### config.mk
export PLATFORM = asap7
export DESIGN_NAME = trace_write_scheduler
export DESIGN_NICKNAME = d
export VERILOG_FILES = /design/src/rtl/scope_pkg.sv /design/src/rtl/trace_level_decode.sv /design/src/rtl/trace_write_scheduler.sv
export SDC_FILE = /design/constraint.sdc
export NUM_CORES = 1
export LEC_CHECK = 0
export ABC_AREA = 1
export BUFFER_PORTS_ARGS = -buffer_cell BUFx3_ASAP7_75t_R
export CORE_UTILIZATION = 40
export CORNER = BC
export CTS_BUF_LIST = BUFx8_ASAP7_75t_R
export CTS_CLUSTER_DIAMETER = 50
export DETAILED_ROUTE_END_ITERATION = 8
export HOLD_SLACK_MARGIN = 10.0
export MAX_ROUTING_LAYER = M5
export PLACE_DENSITY = 0.61
export SETUP_SLACK_MARGIN = 30.0
export SYNTH_ARGS = -nofsm -noshare
export SYNTH_HDL_FRONTEND = slang
export SYNTH_SLANG_ARGS = --single-unit
export TNS_END_PERCENT = 50
### constraint.sdc
# times in ps, capacitances in fF
create_clock -name clk_25MHz -period 720 [get_ports clk_25MHz]
set_clock_uncertainty 10 [all_clocks]
set_input_delay 72 -clock clk_25MHz [delete_from_list [all_inputs] [get_ports clk_25MHz]]
set_output_delay 72 -clock clk_25MHz [all_outputs]
set_load 3 [all_outputs]
### src/rtl/scope_pkg.sv
// Shared scope constants, colours and FSM state type for the
// trace write scheduler and its level decoder.
package scope_pkg;

    localparam int H_ACTIVE   = 640;
    localparam int V_ACTIVE   = 480;
    localparam int BAND_H     = 13;
    localparam int BAND_BASE  = 221;
    localparam int MID_FIRST  = 235;
    localparam int MID_LAST   = 240;
    localparam int MAX_LEVEL  = 17;

    localparam logic [11:0] COL_BLACK = 12'h000;
    localparam logic [11:0] COL_TRACE = 12'h010;
    localparam logic [11:0] COL_MID   = 12'hFFF;
    localparam logic [11:0] COL_GRID  = 12'h333;

    typedef enum logic [1:0] {
        CLEAR,
        WAIT_SAMPLE,
        WRITE_COL,
        ADVANCE
    } state_t;

endpackage

### src/rtl/trace_level_decode.sv
// Maps a volts/tenths sample to the first row of its 13-row trace band.
// Purely combinational.
module trace_level_decode
    import scope_pkg::*;
(
    input  logic [7:0] sample_data,
    output logic [8:0] row_start
);

    logic [3:0] volts;
    logic [1:0] sub;
    logic [8:0] level;

    // Clamp volts to 5, bucket tenths into thirds, then place the band
    always_comb begin
        volts = (sample_data[7:4] > 4'd5) ? 4'd5 : sample_data[7:4];
        if (sample_data[3:0] <= 4'd3) begin
            sub = 2'd0;
        end else if (sample_data[3:0] <= 4'd6) begin
            sub = 2'd1;
        end else begin
            sub = 2'd2;
        end
        level     = 9'd3 * {5'd0, volts} + {7'd0, sub};
        row_start = 9'(BAND_BASE) - 9'(BAND_H) * level;
    end

endmodule

### src/rtl/trace_write_scheduler.sv
// Clears the frame, then draws one scope-trace column per sample.
// Optional background grid is enabled by defining TRACE_GRID_EN.
module trace_write_scheduler
    import scope_pkg::*;
(
    input  logic        clk_25MHz,
    input  logic        rst_n,
    input  logic [7:0]  sample_data,
    input  logic        sample_valid,
    output logic        sample_ready,
    input  logic [1:0]  mode,
    input  logic        v_blank,
    output logic        wr_en,
    output logic [8:0]  wr_row,
    output logic [9:0]  wr_col,
    output logic [11:0] wr_data,
    output logic        busy
);

    localparam logic [8:0] ROW_LAST  = 9'(V_ACTIVE - 1);
    localparam logic [9:0] COL_LAST  = 10'(H_ACTIVE - 1);
    localparam logic [8:0] MID_LO    = 9'(MID_FIRST);
    localparam logic [8:0] MID_HI    = 9'(MID_LAST);
    localparam logic [8:0] BAND_SPAN = 9'(BAND_H - 1);

    state_t      state;
    state_t      state_nxt;
    logic [9:0]  col_ptr;
    logic [8:0]  clr_row;
    logic [9:0]  clr_col;
    logic        clr_en;
    logic [7:0]  samp_q;
    logic [1:0]  mode_q;
    logic        hs;
    logic        clr_last;
    logic [7:0]  dec_in;
    logic [1:0]  mode_sel;
    logic [8:0]  row_start;
    logic [8:0]  row_nxt;
    logic [11:0] pix_nxt;
    logic        in_mid;
    logic        in_band;
    logic        trace_on;

    assign hs       = sample_valid && sample_ready;
    assign clr_last = (clr_row == ROW_LAST) && (clr_col == COL_LAST);

    // Row 0 is prepared at the handshake, before the sample is latched
    assign dec_in   = (state == WAIT_SAMPLE) ? sample_data : samp_q;
    assign mode_sel = (state == WAIT_SAMPLE) ? mode : mode_q;
    assign row_nxt  = (state == WAIT_SAMPLE) ? 9'd0 : wr_row + 9'd1;

    trace_level_decode u_decode (
        .sample_data (dec_in),
        .row_start   (row_start)
    );

`ifdef TRACE_GRID_EN
    logic on_grid;
    assign on_grid = (col_ptr[5:0] == 6'd0) || ((row_nxt % 9'd48) == 9'd0);
`endif

    // Colour of the next row to be presented: midline, trace, then background
    always_comb begin
        in_mid   = (row_nxt >= MID_LO) && (row_nxt <= MID_HI);
        in_band  = (row_nxt >= row_start) &&
                   (row_nxt <= row_start + BAND_SPAN);
        trace_on = (mode_sel == 2'd0) || (mode_sel == 2'd2);
        pix_nxt  = COL_BLACK;
        if (in_mid) begin
            pix_nxt = COL_MID;
        end else if (in_band && trace_on) begin
            pix_nxt = COL_TRACE;
`ifdef TRACE_GRID_EN
        end else if (on_grid) begin
            pix_nxt = COL_GRID;
`endif
        end
    end

    // State register
    always_ff @(posedge clk_25MHz) begin
        if (!rst_n) begin
            state <= CLEAR;
        end else begin
            state <= state_nxt;
        end
    end

    // Next-state logic
    always_comb begin
        state_nxt = state;
        unique case (state)
            CLEAR:       if (clr_last) state_nxt = WAIT_SAMPLE;
            WAIT_SAMPLE: if (hs) state_nxt = WRITE_COL;
            WRITE_COL:   if (v_blank && wr_row == ROW_LAST) state_nxt = ADVANCE;
            ADVANCE:     state_nxt = WAIT_SAMPLE;
            default:     state_nxt = CLEAR;
        endcase
    end

    // Outputs decoded from state; column writes follow v_blank directly
    always_comb begin
        sample_ready = (state == WAIT_SAMPLE);
        busy         = (state != WAIT_SAMPLE);
        wr_en        = clr_en || ((state == WRITE_COL) && v_blank);
    end

    // Clear sweep, sample latch, row stepping and column pointer
    always_ff @(posedge clk_25MHz) begin
        if (!rst_n) begin
            col_ptr <= '0;
            clr_row <= '0;
            clr_col <= '0;
            clr_en  <= 1'b0;
            samp_q  <= '0;
            mode_q  <= '0;
            wr_row  <= '0;
            wr_col  <= '0;
            wr_data <= '0;
        end else begin
            clr_en <= 1'b0;
            unique case (state)
                CLEAR: begin
                    clr_en  <= 1'b1;
                    wr_row  <= clr_row;
                    wr_col  <= clr_col;
                    wr_data <= COL_BLACK;
                    if (clr_col == COL_LAST) begin
                        clr_col <= '0;
                        clr_row <= (clr_row == ROW_LAST) ? 9'd0 : clr_row + 9'd1;
                    end else begin
                        clr_col <= clr_col + 10'd1;
                    end
                end
                WAIT_SAMPLE: begin
                    if (hs) begin
                        samp_q  <= sample_data;
                        mode_q  <= mode;
                        wr_row  <= row_nxt;
                        wr_col  <= col_ptr;
                        wr_data <= pix_nxt;
                    end
                end
                WRITE_COL: begin
                    if (v_blank && wr_row != ROW_LAST) begin
                        wr_row  <= row_nxt;
                        wr_data <= pix_nxt;
                    end
                end
                ADVANCE: begin
                    col_ptr <= (col_ptr == COL_LAST) ? 10'd0 : col_ptr + 10'd1;
                end
                default: ;
            endcase
        end
    end

endmodule
==> results.yml, run 1 <==
pwr:
  cellPowerDensity_nw_per_um2: 3520
  p_leak_nw: 54.8
  irDropWorstVdd_uv: 1360
route:
  vias_per_cell: 6.54
  num_vias: 4887
  drcViolationCount: 0
  route.detailed.wl_per_inst_um: 1.71
  ant_nets: 0
  firstDrtPassIters: 4
  wirelength_um: 1280
  drt_iter0_markers: 118
synth:
  syn_avg_cell_area_sq_um: 0.113
  synth_ff_type: "DFFHQNx1"
  synth.most_common_cell: "INVx1"
  synth_top_area_share_pct: 26.2
  async_flop_share_pct: 0
  syn_area_sq_um: 69.0
  ys_ff_latch: 62
  yosysTopAreaCell: "DFFHQNx1"
  ys_types: 39
  synth_top_cells_by_count: "101 x INVx1, 64 x NOR2x1, 62 x DFFHQNx1, 51 x OA21x2, 46 x AO21x1"
  yosys_warnings: 1
  synthCells: 611
  yosys-top-cells-area: "DFFHQNx1 26%, NOR2x1 8.1%, OA21x2 7.5%"
  yosysSeqAreaShare_pct: 26.2
  syn_nets: 628
worst_setup_path:
  rr_endpoint: "wr_data[4]"
  startpoint_type: "register"
  reg2reg_from: "state[0]"
  cp_max_fo: 10
  regToRegSetupSlack_ps: 81
  cp_slowest_cell: "DFFHQNx1"
  critPathMaxStageDelay_ps: 76
  rr_worst_depth: 26
  setup.worst_path.end: "wr_data[4]"
  cpMostUsedCell: "OAI21x1"
  crit_start: "state[0]"
  crit_type: "register to register"
  worst_ep_arrival_time_ps: 667
  worstPathRequired_ps: 748
  worstSetupEndpointType: "register"
sta:
  worst-slew-pin-transition_ps: 146
  finalCritPeriodShare_pct: 88.7
  finalSetupTns_ps: 0
  slew_headroom_pct: 54.2
  slew_viol_final: 0
  max_freq_ghz: 1.57
  fin_crit_ps: 639
  hold_viol_final: 0
  setup_viol: 0
  rsz0062_at_grt: "false"
clocking:
  cts_max_level: 3
  tritoncts: "built"
  clk_latency_ps: 41
  cts_resized: 0
  cts.sinks: 62
  cts_buffers: 9
  clock_path_buffers: 2
  cts.clk_slew.worst_paths_ps: 12
  clockRootBuffer: "BUFx8"
grt:
  grt_pass1_wl_um: 2150
  grt-ovfl-total: 0
  grtUsageTotal_pct: 9.21
  grt_max_degree: 42
  grt_pass1_vias: 4764
floorplan:
  die_h_um: 15.1
  start_util_pct: 40.8
  core-area_sq_um: 169
  rows: 48
  die-area_sq_um: 229
  die_w_um: 15.1
  io_pins: 48
layout:
  nFillCells: 880
  multi_input_area_sq_um: 43.8
  drive_gt1_share_pct: 28.3
  antenna_cells: 0
  layout.area.seq_sq_um: 18.1
  post-route-util_pct: 45.0
  fin_nets: 663
  area_delta_synth_final_pct: 10.5
job:
  drv_cap: 0
placement:
  io_buffers: 46
  place_congestion: 0.582
  dpl.hpwl_um: 1000
worst_hold_path:
  hp-class: "register to register"
run_status:
  outcome: "completed"
## layer usage
metal / up-vias / wire length [um] / track usage, %
M1: 2061 / - / -
M3: 137 / 667 / 15.4
M6: 0 / 0 / -
M5: 0 / 41 / 2.16
M7: - / 0 / -
M2: 2638 / 522 / 15.3
M4: 51 / 46 / 1.25
## final cells by class
type | count | share of cell area, %
Clock buffer | 9 | 2.07
Clock inverter | 7 | 0.937
Multi-Input combinational cell | 415 | 57.4
Inverter | 109 | 6.58
Tap cell | 96 | 3.67
Timing Repair Buffer | 49 | 5.62
Sequential cell | 62 | 23.7
## sequential cells by signal, indices dropped and copies added (netlist names)
signal,flops
samp_q,8
state,2
clr_col,10
col_ptr,10
clr_row,9
clr_en,1
wr_data,2
wr_col,10
mode_q,1
wr_row,9
## timing repair
action,in CTS,in global routing
hold buffers,0,0
setup buffers,0,2
setup endpoints to repair,0,1
## per-stage QoR
stage	hold slack [ps]	setup slack [ps]	total power, mW	cells	instance area [sq um]
2_1_floorplan	25.1	135	0.144	611	69.0
3_3_place_gp	26.4	60.7	0.148	729	73.8
3_5_place_dp	26.8	57.0	0.148	729	73.8
4_1_cts	27.1	60.0	0.271	745	76.1
5_1_grt	28.4	47.6	0.275	747	76.3
6_report	26.7	81.2	0.269	747	76.3
## power breakdown
group          switching [mW]  internal [mW]
registers            0.000327          0.131
logic                 0.00685        0.00572
clock network          0.0609         0.0639
total                  0.0681          0.201
## how the worst min path moves through the flow
| stage | from | cells after the start | slack [ps] | to |
|---|---|---|---|---|
| 2_1_floorplan | clr_row[8] | 1 | 25 | clr_row[8] |
| 3_3_place_gp | clr_row[8] | 1 | 26 | clr_row[8] |
| 3_5_place_dp | clr_row[8] | 1 | 27 | clr_row[8] |
| 4_1_cts | clr_row[8] | 1 | 27 | clr_row[8] |
| 5_1_grt | clr_row[8] | 1 | 28 | clr_row[8] |
| 6_report | clr_row[8] | 1 | 27 | clr_row[8] |
## placed cells by master (no fill, tap or decap), types with 10 or more instances in the layout
cell / count
INVx1: 101
NOR2x1: 64
OA211x2: 10
AND3x1: 36
DFFHQNx1: 62
NAND2x1: 43
AO21x1: 46
AND2x2: 20
BUFx3: 49
OAI21x1: 43
NAND3x1: 12
OA21x2: 51
AOI21x1: 34
XOR2x2: 10
## logic make-up after synthesis
family	synth area share, %
AND/OR/NAND/NOR	29.1
AO/OA/AOI/OAI	30.3
adder cells (fa/ha/maj)	1.46
buffers and inverters	10.4
flip-flops	26.2
XOR/XNOR	2.56
## critical path, delay by kind of cell (launching register included)
| kind | cells | cell delay (ps) |
|---|---|---|
| flip-flops | 1 | 76 |
| AND/OR/NAND/NOR | 10 | 196 |
| buffers and inverters | 4 | 79 |
| adder cells (fa/ha/maj) | 3 | 128 |
| AO/OA/AOI/OAI | 9 | 139 |
(Power assumes the default switching activity.)
==> run 2: changes to the inputs <==
--- a/config.mk
+++ b/config.mk
@@ -7,14 +7,14 @@
 export LEC_CHECK = 0
 export ABC_AREA = 1
 export BUFFER_PORTS_ARGS = -buffer_cell BUFx3_ASAP7_75t_R
-export CORE_UTILIZATION = 40
+export CORE_UTILIZATION = 41
 export CORNER = BC
 export CTS_BUF_LIST = BUFx8_ASAP7_75t_R
 export CTS_CLUSTER_DIAMETER = 50
 export DETAILED_ROUTE_END_ITERATION = 8
 export HOLD_SLACK_MARGIN = 10.0
 export MAX_ROUTING_LAYER = M5
-export PLACE_DENSITY = 0.61
+export PLACE_DENSITY = 0.62
 export SETUP_SLACK_MARGIN = 30.0
 export SYNTH_ARGS = -nofsm -noshare
 export SYNTH_HDL_FRONTEND = slang
==> results.yml, run 2 (same netlist as run 1, synthesis figures left out) <==
worst_hold_path:
  hp-class: "register to register"
pwr:
  pwr-share-seq_pct: 50.7
  p_comb_share_pct: 4.9
  p_sw_mw: 0.0572
  p_int_mw: 0.202
  p_leak_nw: 54.4
  clockPowerShare_pct: 44.4
  cellPowerDensity_nw_per_um2: 3410
  power_mw: 0.259
  p_sw_share_pct: 22.1
  irDropWorstVdd_uv: 925
sta:
  fin_crit_ps: 636
  slew_viol_final: 0
  worst-slew-pin-transition_ps: 142
  setup_viol: 0
  max_freq_ghz: 1.57
  hold_viol_final: 0
  finalCritPeriodShare_pct: 88.4
  fin_ws_ps: 83.8
  slew_headroom_pct: 55.6
  finalSetupTns_ps: 0
  rsz0062_at_grt: "false"
layout:
  nFillCells: 893
  final_common_cell: "INVx1"
  antenna_cells: 0
  stdcell_count: 744
  fin_nets: 662
  drive_gt1_share_pct: 28.0
  reg_top3: "clr_col: 10 flops, col_ptr: 10 flops, wr_col: 10 flops"
  layout_common_cells: "102 x INVx1, 64 x NOR2x1, 62 x DFFHQNx1"
  multi_input_area_sq_um: 43.8
  layout.area.seq_sq_um: 18.1
  area_delta_synth_final_pct: 9.95
clocking:
  clock_path_buffers: 2
  clockRootBuffer: "BUFx8"
  cts.clk_slew.worst_paths_ps: 11
  tritoncts: "built"
  cts_max_level: 3
  cts_buffers: 9
  cts.sinks: 62
  clk_latency_ps: 40
  cts_resized: 0
route:
  vias_per_cell: 6.65
  wirelength_um: 1270
  dr_wl_m4_um: 46
  drcViolationCount: 0
  route.detailed.wl_per_inst_um: 1.71
  num_vias: 4950
  ant_nets: 0
  m3WireLength_um: 668
  drt_iter0_markers: 115
  firstDrtPassIters: 4
  wl_m2_um: 517
worst_setup_path:
  cp_slowest_cell: "DFFHQNx1"
  critPathMaxStageDelay_ps: 76
  crit_type: "register to register"
  worstPathRequired_ps: 747
  cp_max_fo: 10
  worstSetupEndpointType: "register"
  worst_ep_arrival_time_ps: 663
  startpoint_type: "register"
floorplan:
  die-area_sq_um: 224
  rows: 47
  start_util_pct: 42.2
  die_h_um: 15.0
  die_w_um: 15.0
  core-area_sq_um: 164
  io_pins: 48
grt:
  grtUsageTotal_pct: 9.22
  grt_pass1_vias: 4826
  grt_pass1_wl_um: 2130
  grt-ovfl-total: 0
  grt_max_degree: 42
placement:
  placedCellCount: 727
  dp_slack_ps: 59.1
  place_congestion: 0.591
  dpl.hpwl_um: 1010
  io_buffers: 46
run_status:
  outcome: "completed"
job:
  drv_cap: 0
run 2: changes by cell type in the layout (fill, tap and decap cells not counted):
cell,before,now
INVx5,3,0
INVx6,2,0
INVx2,5,10
INVx4,3,1
INVx1,101,102
BUFx3,49,48
BUFx8,9,10
run 2: power groups by stage:
stage,registers [mW],clock network (mW),logic (mW)
2_1_floorplan,0.135,0,0.00853
3_3_place_gp,0.135,0,0.0125
3_5_place_dp,0.135,0,0.0126
4_1_cts,0.131,0.116,0.0127
5_1_grt,0.131,0.120,0.0132
6_report,0.131,0.115,0.0126
run 2: path summary, 6_finish.rpt:
check	from	end	slack (ps)	cells after the start
worst max-delay path	state[0]	wr_data[4]	84	26
worst min-delay path	clr_row[8]	clr_row[8]	27	1
worst max register to register	state[0]	wr_data[4]	84	26
worst min register to register	clr_row[8]	clr_row[8]	27	1
run 2: metrics by stage:
| stage | area, sq um | util, % | hold WS [ps] |
|---|---|---|---|
| after CTS | 75.8 | 46.3 | 27.0 |
| after global routing | 75.9 | 46.3 | 27.8 |
| after global placement | 73.7 | 45.0 | 26.4 |
| after detailed placement | 73.7 | 45.0 | 26.7 |
| final | 75.9 | 46.3 | 26.6 |
| after floorplan | 69.0 | - | 25.1 |
run 2: area by class of cell:
type	instances	area share, %
inverters	109	6.61
well taps	94	3.61
repair buffers	48	5.53
clock inverters	6	0.442
flip-flops and latches	62	23.8
multi-input cells	415	57.7
clock buffers	10	2.31
run 2: critical path: cells and delay by family (launching register included):
kind / cells / cell delay (ps)
AND/OR/NAND/NOR: 11 / 210
buffers and inverters: 4 / 79
flip-flops: 1 / 76
adder cells (fa/ha/maj): 3 / 126
AO/OA/AOI/OAI: 8 / 124
run 2: per-layer routing:
layer / vias to the layer above / part of all wire [%] / GRT usage, %
M1: 2059 / - / -
M2: 2698 / 41 / 15.1
M3: 140 / 53 / 15.6
M4: 53 / 3.6 / 1.31
M5: 0 / 3.0 / 2.16
M6: 0 / 0 / -
M7: - / 0 / -
run 2: repair_timing:
action | CTS | global route
endpoints found under the setup margin | 0 | 1
hold buffers | 0 | 0
setup buffers | 0 | 1
